==> src/rtl/seg_pkg.sv <==
// Shared constants for the 8-digit multiplexed display path: glyph table, widths, polarity
// and the capture FSM state type.
package seg_pkg;

  localparam int NUM_DIGITS = 8;
  localparam int SEG_W      = 8;
  localparam int DIG_W      = $clog2(NUM_DIGITS);
  localparam logic ANODE_ON = 1'b0;
  localparam logic SEG_ON   = 1'b0;

  typedef enum logic [1:0] {
    ST_IDLE    = 2'd0,
    ST_CAPTURE = 2'd1,
    ST_DONE    = 2'd2
  } cap_state_e;

  // Active-high {g,f,e,d,c,b,a}; identical to the table segment_controller drives from.
  function automatic logic [6:0] glyph(input logic [3:0] n);
    case (n)
      4'h0: glyph = 7'h3F;
      4'h1: glyph = 7'h06;
      4'h2: glyph = 7'h5B;
      4'h3: glyph = 7'h4F;
      4'h4: glyph = 7'h66;
      4'h5: glyph = 7'h6D;
      4'h6: glyph = 7'h7D;
      4'h7: glyph = 7'h07;
      4'h8: glyph = 7'h7F;
      4'h9: glyph = 7'h6F;
      4'hA: glyph = 7'h77;
      4'hB: glyph = 7'h7C;
      4'hC: glyph = 7'h39;
      4'hD: glyph = 7'h5E;
      4'hE: glyph = 7'h79;
      default: glyph = 7'h71;
    endcase
  endfunction

endpackage

==> src/rtl/segment_capture_if.sv <==
// Bundle between the observed display bus and the reconstructed frame outputs.
interface segment_capture_if;
  import seg_pkg::*;

  logic [NUM_DIGITS-1:0]   anodes;
  logic [SEG_W-1:0]        cathodes;
  logic [4*NUM_DIGITS-1:0] numb;
  logic [NUM_DIGITS-1:0]   mask;
  logic [NUM_DIGITS-1:0]   dp;
  logic                    frame_valid;
  logic                    changed;
  logic                    err;
  cap_state_e              dbg_state;

  // frame_valid is a one-cycle strobe with no ready: numb/mask/dp/err/changed are valid from
  // that cycle and hold until the next strobe, so a consumer can never stall the capture.
  modport master (output anodes, cathodes,
                  input  numb, mask, dp, frame_valid, changed, err, dbg_state);
  modport slave  (input  anodes, cathodes,
                  output numb, mask, dp, frame_valid, changed, err, dbg_state);

endinterface

==> src/rtl/seg_glyph_decoder.sv <==
// Maps an active-high 7-segment pattern back to its hex nibble; hit=0 for non-glyph patterns.
module seg_glyph_decoder
  import seg_pkg::*;
(
  input  logic [6:0] pattern,
  output logic       hit,
  output logic [3:0] nibble
);

  always_comb begin
    hit    = 1'b0;
    nibble = 4'h0;
    for (int n = 0; n < 16; n++) begin
      if (pattern == glyph(4'(n))) begin
        hit    = 1'b1;
        nibble = 4'(n);
      end
    end
  end

endmodule

==> src/rtl/segment_capture.sv <==
// Reconstructs value, digit mask and error from an observed multiplexed display bus.
// Define SEGMENT_CAPTURE_DP_EN to capture decimal points into dp.
module segment_capture
  import seg_pkg::*;
#(
  parameter int STABLE_CYCLES  = 4,
  parameter int TIMEOUT_CYCLES = 4096
) (
  input logic              clk,
  input logic              rst_n,
  segment_capture_if.slave bus
);

  localparam int SW = $clog2(STABLE_CYCLES + 1);
  localparam int TW = $clog2(TIMEOUT_CYCLES + 1);
  localparam logic [SW-1:0] SETTLE_MAX = SW'(STABLE_CYCLES - 1);
  localparam logic [TW-1:0] TO_MAX     = TW'(TIMEOUT_CYCLES - 1);
  localparam int NW = 4 * NUM_DIGITS;

  logic [NUM_DIGITS-1:0] a_s1_q, a_s1_d, a_s2_q, a_s2_d;
  logic [SEG_W-1:0]      c_s1_q, c_s1_d, c_s2_q, c_s2_d;
  logic [NUM_DIGITS+SEG_W-1:0] pair_prev_q, pair_prev_d;
  logic [SW-1:0]         settle_q, settle_d;
  logic                  taken_q, taken_d;
  logic [TW-1:0]         to_q, to_d;
  cap_state_e            state_q, state_d;
  logic [NW-1:0]         numb_w_q, numb_w_d, numb_q, numb_d;
  logic [NUM_DIGITS-1:0] mask_w_q, mask_w_d, mask_q, mask_d;
  logic [NUM_DIGITS-1:0] dp_w_q, dp_w_d, dp_q, dp_d;
  logic                  err_w_q, err_w_d, err_q, err_d;
  logic [DIG_W-1:0]      first_q, first_d;
  logic                  pend_q, pend_d, pend_dp_q, pend_dp_d, pend_bad_q, pend_bad_d;
  logic [DIG_W-1:0]      pend_idx_q, pend_idx_d;
  logic [3:0]            pend_nib_q, pend_nib_d;
  logic                  fv_q, fv_d, chg_q, chg_d;

  logic [NUM_DIGITS-1:0] an_on;
  logic [6:0]            seg_on;
  logic                  seg_hit, dp_bit, pair_diff, stable, none_on, one_on;
  logic                  dig_evt, multi_evt, to_evt, others_seen;
  logic [3:0]            seg_nib;
  logic [DIG_W-1:0]      idx;
  logic                  wr_en, wr_dp, wr_bad;
  logic [DIG_W-1:0]      wr_idx;
  logic [3:0]            wr_nib;

  seg_glyph_decoder u_dec (.pattern(seg_on), .hit(seg_hit), .nibble(seg_nib));

  assign an_on     = a_s2_q ^ {NUM_DIGITS{~ANODE_ON}};
  assign seg_on    = c_s2_q[6:0] ^ {7{~SEG_ON}};
`ifdef SEGMENT_CAPTURE_DP_EN
  assign dp_bit    = c_s2_q[7] ^ ~SEG_ON;
`else
  assign dp_bit    = 1'b0;
`endif
  assign pair_diff = ({a_s2_q, c_s2_q} != pair_prev_q);
  assign stable    = !pair_diff && (settle_q == SETTLE_MAX);
  assign none_on   = (an_on == '0);
  assign one_on    = $onehot(an_on);
  // Each stable pair is acted on once; a long hold of the same digit is a single event.
  assign dig_evt   = stable && !taken_q && one_on;
  assign multi_evt = stable && !taken_q && !one_on && !none_on;
  assign to_evt    = none_on && (to_q == TO_MAX);
  assign others_seen = |(mask_w_q & ~(NUM_DIGITS'(1) << first_q));

  always_comb begin
    idx = '0;
    for (int i = 0; i < NUM_DIGITS; i++) begin
      if (an_on[i]) idx = DIG_W'(i);
    end
  end

  always_comb begin
    a_s1_d      = bus.anodes;
    a_s2_d      = a_s1_q;
    c_s1_d      = bus.cathodes;
    c_s2_d      = c_s1_q;
    pair_prev_d = {a_s2_q, c_s2_q};
    settle_d    = pair_diff ? '0 : ((settle_q == SETTLE_MAX) ? settle_q : settle_q + 1'b1);
    taken_d     = pair_diff ? 1'b0 : (taken_q | stable);
    to_d        = !none_on ? '0 : ((to_q == TO_MAX) ? to_q : to_q + 1'b1);
    state_d     = state_q;
    numb_w_d    = numb_w_q;
    mask_w_d    = mask_w_q;
    dp_w_d      = dp_w_q;
    err_w_d     = err_w_q;
    first_d     = first_q;
    pend_d      = pend_q;
    pend_idx_d  = pend_idx_q;
    pend_nib_d  = pend_nib_q;
    pend_dp_d   = pend_dp_q;
    pend_bad_d  = pend_bad_q;
    numb_d      = numb_q;
    mask_d      = mask_q;
    dp_d        = dp_q;
    err_d       = err_q;
    fv_d        = 1'b0;
    chg_d       = 1'b0;
    wr_en       = 1'b0;
    wr_idx      = idx;
    wr_nib      = seg_hit ? seg_nib : 4'h0;
    wr_dp       = dp_bit;
    wr_bad      = !seg_hit;

    case (state_q)
      ST_IDLE: begin
        if (dig_evt) begin
          wr_en   = 1'b1;
          first_d = idx;
          state_d = ST_CAPTURE;
        end else if (to_evt) begin
          to_d    = '0;
          state_d = ST_DONE;
        end
        if (multi_evt) err_w_d = 1'b1;
      end
      ST_CAPTURE: begin
        if (dig_evt) begin
          // Scan wrapped: park this digit so it seeds the next frame.
          if (idx <= first_q && others_seen) begin
            pend_d     = 1'b1;
            pend_idx_d = idx;
            pend_nib_d = wr_nib;
            pend_dp_d  = dp_bit;
            pend_bad_d = !seg_hit;
            state_d    = ST_DONE;
          end else begin
            wr_en = 1'b1;
          end
        end else if (to_evt) begin
          to_d    = '0;
          state_d = ST_DONE;
        end
        if (multi_evt) err_w_d = 1'b1;
      end
      default: begin
        numb_d   = numb_w_q;
        mask_d   = mask_w_q;
        dp_d     = dp_w_q;
        err_d    = err_w_q;
        fv_d     = 1'b1;
        chg_d    = ({numb_w_q, mask_w_q, dp_w_q} != {numb_q, mask_q, dp_q});
        numb_w_d = '0;
        mask_w_d = '0;
        dp_w_d   = '0;
        err_w_d  = 1'b0;
        state_d  = ST_IDLE;
        if (pend_q) begin
          wr_en   = 1'b1;
          wr_idx  = pend_idx_q;
          wr_nib  = pend_nib_q;
          wr_dp   = pend_dp_q;
          wr_bad  = pend_bad_q;
          first_d = pend_idx_q;
          pend_d  = 1'b0;
          state_d = ST_CAPTURE;
        end
      end
    endcase

    if (wr_en) begin
      numb_w_d[{wr_idx, 2'b00} +: 4] = wr_nib;
      mask_w_d[wr_idx] = 1'b1;
      dp_w_d[wr_idx]   = wr_dp;
      if (wr_bad) err_w_d = 1'b1;
    end
  end

  always_ff @(posedge clk or negedge rst_n) begin
    if (!rst_n) begin
      a_s1_q <= '1; a_s2_q <= '1; c_s1_q <= '1; c_s2_q <= '1;
      pair_prev_q <= '1;
      settle_q <= '0; taken_q <= 1'b0; to_q <= '0;
      state_q <= ST_IDLE;
      numb_w_q <= '0; mask_w_q <= '0; dp_w_q <= '0; err_w_q <= 1'b0;
      first_q <= '0;
      pend_q <= 1'b0; pend_idx_q <= '0; pend_nib_q <= '0; pend_dp_q <= 1'b0; pend_bad_q <= 1'b0;
      numb_q <= '0; mask_q <= '0; dp_q <= '0; err_q <= 1'b0;
      fv_q <= 1'b0; chg_q <= 1'b0;
    end else begin
      a_s1_q <= a_s1_d; a_s2_q <= a_s2_d; c_s1_q <= c_s1_d; c_s2_q <= c_s2_d;
      pair_prev_q <= pair_prev_d;
      settle_q <= settle_d; taken_q <= taken_d; to_q <= to_d;
      state_q <= state_d;
      numb_w_q <= numb_w_d; mask_w_q <= mask_w_d; dp_w_q <= dp_w_d; err_w_q <= err_w_d;
      first_q <= first_d;
      pend_q <= pend_d; pend_idx_q <= pend_idx_d; pend_nib_q <= pend_nib_d;
      pend_dp_q <= pend_dp_d; pend_bad_q <= pend_bad_d;
      numb_q <= numb_d; mask_q <= mask_d; dp_q <= dp_d; err_q <= err_d;
      fv_q <= fv_d; chg_q <= chg_d;
    end
  end

  assign bus.numb        = numb_q;
  assign bus.mask        = mask_q;
  assign bus.dp          = dp_q;
  assign bus.err         = err_q;
  assign bus.frame_valid = fv_q;
  assign bus.changed     = chg_q;
  assign bus.dbg_state   = state_q;

endmodule

==> src/flat_wrapper.sv <==
// flat-port wrapper written by rule: the top's interface ports become plain ports
module segment_capture_flat import seg_pkg::*;
#(
  parameter int STABLE_CYCLES  = 4,
  parameter int TIMEOUT_CYCLES = 4096
)
  (clk, rst_n, bus_anodes, bus_cathodes, bus_numb, bus_mask, bus_dp, bus_frame_valid, bus_changed, bus_err, bus_dbg_state);
  segment_capture_if bus_i ();
  input logic clk;
  input logic rst_n;
  input wire logic [$bits(bus_i.anodes)-1:0] bus_anodes;
  input wire logic [$bits(bus_i.cathodes)-1:0] bus_cathodes;
  output wire logic [$bits(bus_i.numb)-1:0] bus_numb;
  output wire logic [$bits(bus_i.mask)-1:0] bus_mask;
  output wire logic [$bits(bus_i.dp)-1:0] bus_dp;
  output wire logic [$bits(bus_i.frame_valid)-1:0] bus_frame_valid;
  output wire logic [$bits(bus_i.changed)-1:0] bus_changed;
  output wire logic [$bits(bus_i.err)-1:0] bus_err;
  output wire logic [$bits(bus_i.dbg_state)-1:0] bus_dbg_state;
  assign bus_i.anodes = bus_anodes;
  assign bus_i.cathodes = bus_cathodes;
  assign bus_numb = bus_i.numb;
  assign bus_mask = bus_i.mask;
  assign bus_dp = bus_i.dp;
  assign bus_frame_valid = bus_i.frame_valid;
  assign bus_changed = bus_i.changed;
  assign bus_err = bus_i.err;
  assign bus_dbg_state = bus_i.dbg_state;
  segment_capture #(.STABLE_CYCLES(STABLE_CYCLES), .TIMEOUT_CYCLES(TIMEOUT_CYCLES)) u_core (.clk(clk), .rst_n(rst_n), .bus(bus_i));
endmodule
==> config.mk <==
export PLATFORM = asap7
export DESIGN_NAME = segment_capture_flat
export DESIGN_NICKNAME = d
export VERILOG_FILES = /design/src/rtl/seg_pkg.sv /design/src/rtl/segment_capture_if.sv /design/src/rtl/seg_glyph_decoder.sv /design/src/rtl/segment_capture.sv /design/src/flat_wrapper.sv
export SDC_FILE = /design/constraint.sdc
export NUM_CORES = 1
export LEC_CHECK = 0
export BUFFER_PORTS_ARGS = -buffer_cell BUFx2_ASAP7_75t_R
export CORE_UTILIZATION = 54
export CORNER = BC
export CTS_BUF_LIST = BUFx4_ASAP7_75t_R
export DETAILED_ROUTE_END_ITERATION = 8
export PLACE_DENSITY_LB_ADDON = 0.25
export RECOVER_POWER = 25
export SLEW_MARGIN = 25
export SYNTH_ARGS = -nofsm -noshare
export SYNTH_HDL_FRONTEND = slang
export SYNTH_HIERARCHICAL = 1
export SYNTH_MINIMUM_KEEP_SIZE = 0
export SYNTH_SLANG_ARGS = --single-unit
==> constraint.sdc <==
# times in ps, capacitances in fF
create_clock -name clk -period 740 [get_ports clk]
set_input_delay 111 -clock clk [delete_from_list [all_inputs] [get_ports clk]]
set_output_delay 111 -clock clk [all_outputs]
set_load 10 [all_outputs]
# After elaboration in Yosys (flattened, before gate mapping)
# Index checks and enable logic that the tools add are counted.
[classes]
n_addsub = 10
order_cmp = 3
n_eq_ne = 27
shifts = 3
muxes = 85
n_bitwise = 10
reduce_logical = 21
[ops]
columns = ["cell", "n"]
rows = [
  ["== test 7 bit, second input constant", 12],
  ["two-way mux 4 bit", 17],
  ["two-way mux 13 bit", 5],
  ["two-way mux 32 bit", 2],
  ["!= test 48 bit", 1],
  ["two-way mux 3 bit", 12],
  ["two-way mux 1 bit", 35],
  ["bitwise mux 32 bit", 1],
  ["two-way mux 8 bit", 4],
  ["variable shift 4 x 7 -> 32 bit, first input constant", 1],
  ["variable part select 4 x 7 -> 32 bit", 1],
  ["NOT 8 bit", 3],
  ["bitwise AND 8 bit", 2],
  ["!= test 16 bit", 1],
  ["== test 7 x 3 -> 1 bit, second input constant", 2],
  ["== test 7 x 6 -> 1 bit, second input constant", 2],
  ["adder 13 x 1 -> 13 bit, second input constant", 1],
  ["== test 13 x 12 -> 1 bit, second input constant", 1],
  ["adder 4 bit", 3],
  ["AND reduction 3 bit", 3],
  ["adder 1 x 1 -> 2 bit", 4],
  ["logical AND 1 bit", 8],
  ["zero test 8 bit", 1],
  ["two-way mux 2 bit", 4],
  ["other kinds (24)", 33],
]
[word_totals]
regBits = 179
input_bits = 18
out_inout_bits = 53
wordCells = 183

# Longest topological paths before layout
# Gate-level depths: netlist of the first run.
[depth]
ltp_word = 24
ltp_mapped = 10
depth_no_buf = 8

# Hierarchy
# The synthesis of the first run kept the hierarchy.
[by_module_without_submodules]
columns = ["module", "n_inst", "cells_per_inst", "area_per_inst_um2", "seq_area_each_um2"]
rows = [
  ["segment_capture", 1, 760, 122.895, 67.855],
  ["seg_glyph_decoder", 1, 49, 4.636, 0.000],
]

# Worst setup path after synthesis of the first run
# Ideal clock, no wire load.
[synth_path]
path_kind = "register to register"
startpoint = "register u_core.a_s2_q[3]"
endpoint = "register u_core.numb_w_q[10]"
arrival_time_ps = 285.8
required_ps = 725.0
setup_slack_ps = 439.2
path_stages_with_launch = 11
n_path_buf = 2
period_less_slack_ps = 300.8
cell_sequence = "DFFASRHQNx1 > FAx1 > INVx1 > OR3x1 > OA21x2 > AO221x1 > OR4x1 > BUFx6f > BUFx12f > AOI211x1 > AO32x1"
[synth_via]
elab_chain_len = 12
elab_cells_between_ends = 28
classes_between = "add/sub (4); order compare (1); eq/ne (2); shift (2); mux (13); bitwise (1); reduce/logical (5)"
[synth_rtl]
columns = ["item", "line", "source"]
rows = [
  ["from (decl)", "segment_capture.sv:20", "logic [NUM_DIGITS-1:0] a_s1_q, a_s1_d, a_s2_q, a_s2_d;"],
  ["from (signal assigned)", "segment_capture.sv:181", "a_s1_q <= a_s1_d; a_s2_q <= a_s2_d; c_s1_q <= c_s1_d; c_s2_q <= c_s2_d;"],
  ["NOT 8 bit (no source line)", "n/a", ""],
  ["two-way mux 3 bit (5 in a row)", "segment_capture.sv:69", "if (an_on[i]) idx = DIG_W'(i);"],
  ["two-way mux 3 bit or less-or-equal comparator 3 bit (tied branches)", "segment_capture.sv:148, segment_capture.sv:120", ""],
  ["two-way mux 3 bit or logical AND 1 bit (tied branches)", "segment_capture.sv:105, segment_capture.sv:120", ""],
  ["negator 5 -> 7 bit or two-way mux 1 bit (tied branches)", "segment_capture.sv:162, segment_capture.sv:120", ""],
  ["variable part select 4 x 7 -> 32 bit (tied with other cells)", "segment_capture.sv:162", "numb_w_d[{wr_idx, 2'b00} +: 4] = wr_nib;"],
  ["bitwise mux 32 bit or one-hot mux 1 bit (2 select lines) (tied branches)", "segment_capture.sv:162, segment_capture.sv:105", ""],
  ["two-way mux 32 bit *", "segment_capture.sv:161", "if (wr_en) begin"],
  ["via u_core.numb_w_d[10]", "segment_capture.sv:27", "logic [NW-1:0] numb_w_q, numb_w_d, numb_q, numb_d;"],
  ["to (signal assigned)", "segment_capture.sv:185", "numb_w_q <= numb_w_d; mask_w_q <= mask_w_d; dp_w_q <= dp_w_d; err_w_q <= err_w_d;"],
  ["to (decl)", "segment_capture.sv:27", ""],
]
# The timed path passes the listed nets; every way through them passes the cells marked *.
# A chain may end at the register's enable or synchronous reset.

# Worst setup path after layout of the first run
[layout_path]
startpoint = "register u_core.state_q[1] (netlist: u_core/bus.dbg_state[1])"
endpoint = "register u_core.numb_w_q[10]"
[layout_via]
elab_chain_len = 7
elab_cells_between_ends = 12
classes_between = "add/sub (1); eq/ne (1); shift (2); mux (6); reduce/logical (2)"
[layout_rtl]
columns = ["item", "line", "source"]
rows = [
  ["from (decl)", "segment_capture.sv:26", "cap_state_e state_q, state_d;"],
  ["from (signal assigned)", "segment_capture.sv:184", "state_q <= state_d;"],
  ["== test 2 x 1 -> 1 bit or zero test 2 bit (tied branches)", "segment_capture.sv:105", "case (state_q)"],
  ["OR reduction 2 bit (no source line)", "n/a", ""],
  ["two-way mux 3 bit", "segment_capture.sv:105", ""],
  ["negator 5 -> 7 bit", "segment_capture.sv:162", ""],
  ["variable part select 4 x 7 -> 32 bit or variable shift 4 x 7 -> 32 bit (tied branches)", "segment_capture.sv:162", ""],
  ["bitwise mux 32 bit", "segment_capture.sv:162", ""],
  ["two-way mux 32 bit *", "segment_capture.sv:161", ""],
  ["via u_core.numb_w_d[10]", "segment_capture.sv:27", ""],
]
# Marks and branches as above.

==> results.cfg, run 1 <==
[setup_path]
worstSetupEndpointType = register
cpMostUsedCell = AOI211x1
rr_worst_depth = 6
crit_required_ps = 783
criticalPathCategory = register to register
crit_end = u_core/numb_w_q[10]$_DFF_PN0_
crit_start = u_core/bus.dbg_state[1]$_DFFE_PN0P_
reg2reg_from = u_core/bus.dbg_state[1]$_DFFE_PN0P_
cp.arrival_ps = 507
critPathLaunchType = register
slowest_stage = BUFx2
timing.reg2reg.setup_slack_ps = 277
max_stage_delay_ps = 144
path_cells = BUFx2 -> NOR2x1 -> AOI211x1 -> AOI21x1 -> AOI211x1 -> AO32x1
crit_fanout = 128
timing.rr.end = u_core/numb_w_q[10]$_DFF_PN0_

[clocking]
cts.clk_slew.worst_paths_ps = 22
htree_num_levels = 4
cts_setup_buffers = 0
numCtsBuffers = 17
ctsResizeCount = 0
cts_buffer_depth = 2
cts_tree = built
clockRootBuffer = BUFx4
cts-hold-fix-buffers = 0
clkSinkCount = 179
worstSkewPairLatency_ps = 59

[power_and_ir_drop]
p_leak_nw = 69.68
max-vdd-ir-drop_mv = 1.574
power-per-cell-area_nw_per_um2 = 3273
p_total_mw = 0.4730

[die]
chipWidth_um = 17.37
die_h_um = 17.37
initial_utilization_pct = 55.00
io_pins = 71
dieArea_um2 = 301.6
core_um2 = 231.9
num_rows = 56

[drt]
drt_pass1_iterations = 4
m3_length_um = 1243
wl_m4_um = 224
num_vias = 8189
ant_nets = 0
wirelength_um = 2299
via_per_inst = 7.011
wl_per_cell_um = 1.968
drc_errors = 0
drtIter0Drc = 238
wl_m2_um = 786

[synthesis]
synth-xor-area-share_pct = 8.311
yosysUniqueCellTypes = 41
ys_ff_latch = 179
synth_compound_area_share_pct = 15.65
synth_comb_area_leader = compound AO/OA/AOI/OAI gates
syn_area_per_cell_um2 = 0.1576
synth_top_area_cell = DFFASRHQNx1
yosysMostFrequentCell = DFFASRHQNx1
synth_seq_area_share_pct = 53.21
synth-adder-area-share_pct = 0.1601
synth-simple-area-share_pct = 15.10
synthArstFlopShare_pct = 100.0
yosys-top-cells-area = DFFASRHQNx1 (53%), XOR2x2 (7.9%), OA21x2 (5.4%)
synth_warnings = 34
synth_ff_type = DFFASRHQNx1
syn_area_um2 = 127.5
synth_common_cells = DFFASRHQNx1 (179), INVx1 (149), OA21x2 (68)
netlist_instances = 809
synth_top_area_share_pct = 53.21

[global_route]
grt_pass1_wl_um = 3661
grt_max_degree = 129
grt_pass1_vias = 7232
track_usage_pct = 9.361
grt.overflow.total = 0

[placed_design]
dp_hpwl_um = 1656
io_buffers = 70
dp.cells = 1137
dp_slack_ps = 393.6
gp_congestion = 0.5671
dpl_cell_area_um2 = 141.0

[sta]
timing.hold.ws_ps = 28.32
tns_ps = 0
max_slew_margin_pct = -21.91
post-route-period-util_pct = 62.63
worstMarginPinSlew_ps = 390.1
fin_skew_ps = 4.846
min_period_ps = 463.5
hold_viol = 0
max_freq_mhz = 2158
timing.final.ws_setup_ps = 276.5
rsz0062_at_grt = false
drv_slew = 213
finalSetupViolCount = 0

[cells_and_area]
antennaDiodeCount = 0
areaGrowthSynthToFinish_pct = 13.32
stdcell_area_um2 = 144.5
fin_cells = 1168
num-nets-final = 1063
drive_above_1_share_pct = 26.23
fin_util_pct = 62.32

[status]
violations = max-capacitance violations, max-slew violations
outcome = finished with violations

[hold_path]
min-delay-start = u_core/a_s1_q[4]$_DFF_PN1_
min_path_type = register to register

[job]
drv_cap = 2
==> state kept, by name (all words and copies together), names as in the netlist, 13 cells and up <==
| register | count |
|---|---|
| u_core/numb_w_q | 32 |
| u_core/to_q | 13 |
| u_core/bus.numb | 32 |
| u_core/pair_prev_q | 16 |
==> cells by family after synthesis <==
group,Yosys count
and+or+nand+nor,200
buffers and inverters,184
DFF,179
AOI/OAI and AO/OA,178
xor gates and xnor gates,66
adders and majority gates,1
other,1
==> layer usage <==
layer  vias up  GRT usage [%]  share of wire [%]
M4          50          2.322                9.7
M2        4613          21.00                 34
M3         545          20.38                 54
M5           0          1.960                2.0
M1        2981              -                  -
M7           -              0                  0
M6           0              0                  0
==> critical path: cells and delay by family, from the launching register on <==
kind            cells  cell delay [ps]
buf+inv             1              144
simple gates        1              102
flops               1               41
compound gates      4              136
==> power by group <==
part           switching [mW]  leakage [nW]  internal (mW)
sequential            0.00588          18.7          0.223
combinational          0.0253          48.7         0.0127
clock                   0.138          2.24         0.0679
==> worst min path at each step <==
| stage | to | slack (ps) | cells past startpoint |
|---|---|---|---|
| after detailed placement | u_core/a_s2_q[0]$_DFF_PN1_ | 31 | 1 |
| final | u_core/a_s2_q[4]$_DFF_PN1_ | 28 | 1 |
| after CTS | u_core/a_s2_q[4]$_DFF_PN1_ | 29 | 1 |
| after global routing | u_core/a_s2_q[4]$_DFF_PN1_ | 29 | 1 |
| after floorplan | u_core/a_s2_q[0]$_DFF_PN1_ | 31 | 1 |
| after global placement | u_core/a_s2_q[6]$_DFF_PN1_ | 31 | 1 |
==> layout make-up <==
type / count / area, µm²
repair buffers: 73 / 5.409
multi-input cells: 445 / 50.02
flip-flops and latches: 179 / 67.86
clock buffers: 17 / 1.735
fillers: 1208 / 87.36
well taps: 112 / 3.266
clock inverters: 14 / 1.881
tie cells: 179 / 7.829
inverters: 149 / 6.517
==> layout by cell type (no fill, tap or decap), types with 4 or more instances in the layout <==
cell type,n
AND2x2,16
AND3x1,21
AND4x1,13
AND5x1,5
AO21x1,39
AO221x1,7
AO22x1,4
AO32x1,33
AOI211x1,10
BUFx2,71
BUFx4,17
DFFASRHQNx1,179
INVx1,149
INVx3,4
NAND2x1,66
NOR2x1,11
NOR3x1,8
OA21x2,68
OAI21x1,4
OR2x2,8
OR3x1,16
OR4x1,21
OR5x1,6
TIEHIx1,179
XOR2x2,63
Note: power is estimated with default switching activity, not from simulation.
==> inputs of run 2 (changes only) <==
==> constraint.sdc (replaced) <==
# times in ps, capacitances in fF
create_clock -name clk -period 405 [get_ports clk]
set_input_delay 60.75 -clock clk [delete_from_list [all_inputs] [get_ports clk]]
set_output_delay 60.75 -clock clk [all_outputs]
set_load 10 [all_outputs]
==> run 2 against run 1 <==
Compared with the run above:
- the flow finishes with violations (max-slew violations)
- combinational power grew 97%
- count of clock-buffer cells in the layout is 1 higher
- critical path depth increased by 3
- setup slack worse by 200 ps
- register-to-register slack got worse by 200 ps
- critical endpoint is now u_core/numb_w_q[21]$_DFF_PN0_
- largest cell class unchanged
- highest routed layer unchanged
==> results.cfg, run 2 (synthesized netlist as in run 1, its figures left out) <==
[sta]
fin_skew_ps = 4.693
max_freq_mhz = 3071
worstMarginPinSlew_ps = 362.2
tns_ps = 0
drv_slew = 87
max_slew_margin_pct = -13.19
rsz0062_at_grt = false
finalSetupViolCount = 0
hold_viol = 0
post-route-period-util_pct = 80.40
timing.hold.ws_ps = 10.78
min_period_ps = 325.6

[setup_path]
slowest_stage = DFFASRHQNx1
crit_start = u_core/a_s2_q[3]$_DFF_PN1_
crit_fanout = 19
reg2reg_from = u_core/a_s2_q[3]$_DFF_PN1_
worstSetupEndpointType = register
cp.arrival_ps = 369
max_stage_delay_ps = 62
critPathLaunchType = register
path_cells = FAx1 -> INVx1 -> OR3x1 -> OA21x2 -> AO221x1 -> OR4x1 -> BUFx3 -> AOI211x1 -> AO32x1
criticalPathCategory = register to register
crit_required_ps = 448

[job]
drv_cap = 0

[cells_and_area]
fin_cells = 1189
num-nets-final = 1083
antennaDiodeCount = 0
areaGrowthSynthToFinish_pct = 14.49
final_cell_mix = DFFASRHQNx1 (179), TIEHIx1 (179), INVx1 (149), BUFx2 (88), OA21x2 (68)
drive_above_1_share_pct = 27.67

[global_route]
grt.overflow.total = 0
grt_max_degree = 122
track_usage_pct = 9.637
grt_pass1_vias = 7315
grt_pass1_wl_um = 3727

[placed_design]
io_buffers = 70
dp.cells = 1141
gp_congestion = 0.6534
dp_hpwl_um = 1736

[clocking]
cts.clk_slew.worst_paths_ps = 24
clkSinkCount = 179
worstSkewPairLatency_ps = 58
cts_buffer_depth = 2
cts_tree = built
numCtsBuffers = 17
clockRootBuffer = BUFx4
cts_setup_buffers = 0
htree_num_levels = 4

[power_and_ir_drop]
p_leak_nw = 70.99
max-vdd-ir-drop_mv = 2.709
power-per-cell-area_nw_per_um2 = 6013

[drt]
wirelength_um = 2388
drc_errors = 0
drt_pass1_iterations = 4
wl_m2_um = 793
num_vias = 8297
wl_per_cell_um = 2.008
wl_m4_um = 234
via_per_inst = 6.978
drtIter0Drc = 338
m3_length_um = 1302
ant_nets = 0

[status]
violations = max-slew violations
outcome = finished with violations

[die]
die_h_um = 17.37
initial_utilization_pct = 55.00
chipWidth_um = 17.37
core_um2 = 231.9
dieArea_um2 = 301.6
num_rows = 56
io_pins = 71

[hold_path]
min-delay-start = bus_anodes[2]
min_path_type = input pin to register
[run 2: per-layer routing]
metal,share of wire [%],global-route usage [%],vias to the layer above
M7,0,0,-
M6,0,0,0
M5,2.4,2.255,0
M4,9.8,2.530,57
M3,55,21.32,513
M2,33,20.85,4704
M1,-,-,3023
[run 2: power breakdown]
part	internal, mW	total (mW)	switching, mW
combinational	0.0264	0.0747	0.0482
sequential	0.408	0.418	0.00986
clock	0.130	0.385	0.255
[run 2: per-stage QoR]
step                area, µm²  utilization, %  setup WS, ps  total power [mW]
floorplan               135.3               -         104.2            0.4809
detailed placement      141.4           60.98         88.43            0.5024
CTS                     146.1           63.02         82.43            0.8793
global route            146.0           62.97         68.56            0.9035
global placement        141.4           60.98         93.75            0.5018
finish                  146.0           62.97         79.38            0.8779
[run 2: cell type report]
type	instances	area, µm²
Clock buffer	18	1.837
Inverter	149	6.517
Timing Repair Buffer	93	6.969
Fill cell	1255	85.88
Clock inverter	14	1.706
Tie cell	179	7.829
Multi-Input combinational cell	445	50.02
Sequential cell	179	67.86
Tap cell	112	3.266
[run 2: final timing paths]
check,slack (ps),end,cells past startpoint
setup / recovery,79,u_core/numb_w_q[21]$_DFF_PN0_,9
hold / removal,11,u_core/a_s1_q[2]$_DFF_PN1_,2
setup reg to reg,79,u_core/numb_w_q[21]$_DFF_PN0_,9
hold reg to reg,29,u_core/c_s2_q[4]$_DFF_PN1_,1
max in group asynchronous,177,u_core/bus.numb[14]$_DFFE_PN0N_,2
min in group asynchronous,52,u_core/to_q[3]$_DFF_PN0_,1
[run 2: what timing repair did]
item | in CTS | in global routing
hold endpoints to repair | 16 | 0
setup endpoints to repair | 0 | 0
gates resized for setup | 0 | 0
hold buffers | 16 | 0
[run 2: critical path, delay by kind of cell (launching register included)]
| kind | cells | cell delay, ps |
|---|---|---|
| adders and majority gates | 1 | 45 |
| and+or+nand+nor | 2 | 50 |
| buffers and inverters | 2 | 44 |
| DFF | 1 | 62 |
| AOI/OAI and AO/OA | 4 | 104 |
==> inputs of run 3 (changes only) <==
==> constraint.sdc (replaced) <==
# times in ps, capacitances in fF
create_clock -name clk -period 290 [get_ports clk]
set_input_delay 43.5 -clock clk [delete_from_list [all_inputs] [get_ports clk]]
set_output_delay 43.5 -clock clk [all_outputs]
set_load 10 [all_outputs]
==> run 3 against run 2 <==
Compared with the run above:
- the run ends with negative setup slack unresolved
- global-route usage up 0.11 points
- non-clock buffer count up 49
- clock power up 38%
- via count up 2.0%
- critical path type unchanged
- flip-flop and latch count unchanged
- routed wire length up 0.92%
- highest routed layer unchanged
- count of clock-buffer cells in the layout down 1
- critical path depth unchanged
- clock skew up 0.91 ps
- combinational power up 63%
- register-to-register slack worse by 87 ps
- worst hold slack worse by 6.8 ps
==> results.cfg, run 3 (synthesized netlist as in run 1, its figures left out) <==
[drt]
wl_per_cell_um = 1.947
wirelength_um = 2410
drtIter0Drc = 239
via_per_inst = 6.836
drc_errors = 0
drt_pass1_iterations = 4
ant_nets = 0
num_vias = 8463

[global_route]
grt_pass1_vias = 7565
grt.overflow.total = 0
track_usage_pct = 9.750
grt_pass1_wl_um = 3793
grt_max_degree = 79

[clocking]
cts_tree = built
cts.clk_slew.worst_paths_ps = 25
clkSinkCount = 179
cts_buffer_depth = 2
clockRootBuffer = BUFx4
ctsResizeCount = 0
worstSkewPairLatency_ps = 59
htree_num_levels = 4
numCtsBuffers = 17

[cells_and_area]
final.fill_count = 1216
antennaDiodeCount = 0
fin_cells = 1238
drive_above_1_share_pct = 30.82
stdcell_area_um2 = 150.5
final_cell_mix = DFFASRHQNx1 (179), TIEHIx1 (179), INVx1 (149), BUFx2 (104), OA21x2 (68)
num-nets-final = 1132
areaGrowthSynthToFinish_pct = 18.02

[sta]
timing.final.ws_setup_ps = -7.139
hold_viol = 0
rsz0062_at_grt = true
fin_skew_ps = 5.603
max_slew_margin_pct = 45.65
drv_slew = 0
min_period_ps = 297.1
finalSetupViolCount = 32
timing.hold.ws_ps = 3.999
worstMarginPinSlew_ps = 173.9
post-route-period-util_pct = 102.5
max_freq_mhz = 3365
tns_ps = -97.32

[setup_path]
max_stage_delay_ps = 52
crit_fanout = 17
crit_required_ps = 341
path_cells = FAx1 -> INVx1 -> OR3x1 -> AO21x1 -> AO221x1 -> OR4x1 -> BUFx6f -> OR3x4 -> AO32x1
cp.arrival_ps = 349
cp_top_family = simple AND/OR/NAND/NOR gates
critPathLaunchType = register
criticalPathCategory = register to register
worstSetupEndpointType = register
path_buf_inv = 2
slowest_stage = DFFASRHQNx1

[hold_path]
min_path_type = input pin to register

[die]
initial_utilization_pct = 55.00
dieArea_um2 = 301.6
die_h_um = 17.37
io_pins = 71
num_rows = 56
chipWidth_um = 17.37
core_um2 = 231.9

[placed_design]
dp_slack_ps = 2.194
dpl_cell_area_um2 = 143.9
dp_hpwl_um = 1788
io_buffers = 70
gp_congestion = 0.5730
dp.cells = 1166

[status]
outcome = finished with violations
violations = negative setup slack

[power_and_ir_drop]
power-per-cell-area_nw_per_um2 = 8185
max-vdd-ir-drop_mv = 3.448
p_leak_nw = 75.78

[job]
drv_cap = 0
[run 3: cell types whose count changed in the layout (fill, tap and decap cells not counted), sizes merged]
cell,previous run,this run
BUF,111,159
INV,161,162
[run 3: cell type report]
class | instances | area, µm² | share of cell area [%]
tie | 179 | 7.829 | 5.202
tap | 112 | 3.266 | 2.170
clock inverter | 15 | 1.735 | 1.153
clock buffer | 17 | 1.735 | 1.153
inverter | 149 | 6.517 | 4.330
sequential | 179 | 67.86 | 45.08
multi-input combinational | 445 | 50.02 | 33.24
timing repair buffer | 142 | 11.55 | 7.672
[run 3: final timing paths]
check | start | end | slack [ps] | cells past startpoint
min in group asynchronous | rst_n | u_core/to_q[0]$_DFF_PN0_ | 31 | 2
max in group asynchronous | rst_n | u_core/numb_w_q[29]$_DFF_PN0_ | 151 | 3
setup / recovery | u_core/a_s2_q[1]$_DFF_PN1_ | u_core/numb_w_q[28]$_DFF_PN0_ | -7 | 9
hold / removal | bus_anodes[4] | u_core/a_s1_q[4]$_DFF_PN1_ | 4 | 3
setup reg to reg | u_core/a_s2_q[1]$_DFF_PN1_ | u_core/numb_w_q[28]$_DFF_PN0_ | -7 | 9
hold reg to reg | u_core/a_s1_q[0]$_DFF_PN1_ | u_core/a_s2_q[0]$_DFF_PN1_ | 28 | 1
[run 3: worst reg2reg max path, stage by stage (launching register included)]
cell and delay (ps):
DFFASRHQNx1 52, FAx1 42, INVx1 17, OR3x1 23
AO21x1 18, AO221x1 23, OR4x1 28, BUFx6f 18
OR3x4 44, AO32x1 25
[run 3: per-stage QoR]
stage / utilization (%) / power [mW]
floorplan: - / 0.6717
global placement: 62.05 / 0.7085
detailed placement: 62.05 / 0.7095
CTS: 64.66 / 1.234
global route: 64.91 / 1.270
finish: 64.91 / 1.232
[run 3: routing by layer]
metal | vias up | wire length [µm] | GRT usage (%)
M7 | - | 0 | 0
M6 | 0 | 0 | 0
M5 | 0 | 33 | 1.826
M4 | 38 | 242 | 2.569
M3 | 544 | 1328 | 21.60
M2 | 4761 | 805 | 21.48
M1 | 3120 | - | -
[run 3: power by group]
| part | internal, mW | leakage (nW) | switching [mW] |
|---|---|---|---|
| Combinational | 0.0476 | 54.8 | 0.0744 |
| Sequential | 0.570 | 18.7 | 0.0101 |
| Clock | 0.174 | 2.28 | 0.356 |
[run 3: repair_timing]
item | in CTS | in global routing
pin swaps | 3 | 9
setup buffers | 2 | 5
hold endpoints to repair | 17 | 0
hold buffers | 33 | 0
setup endpoints to repair | 23 | 53
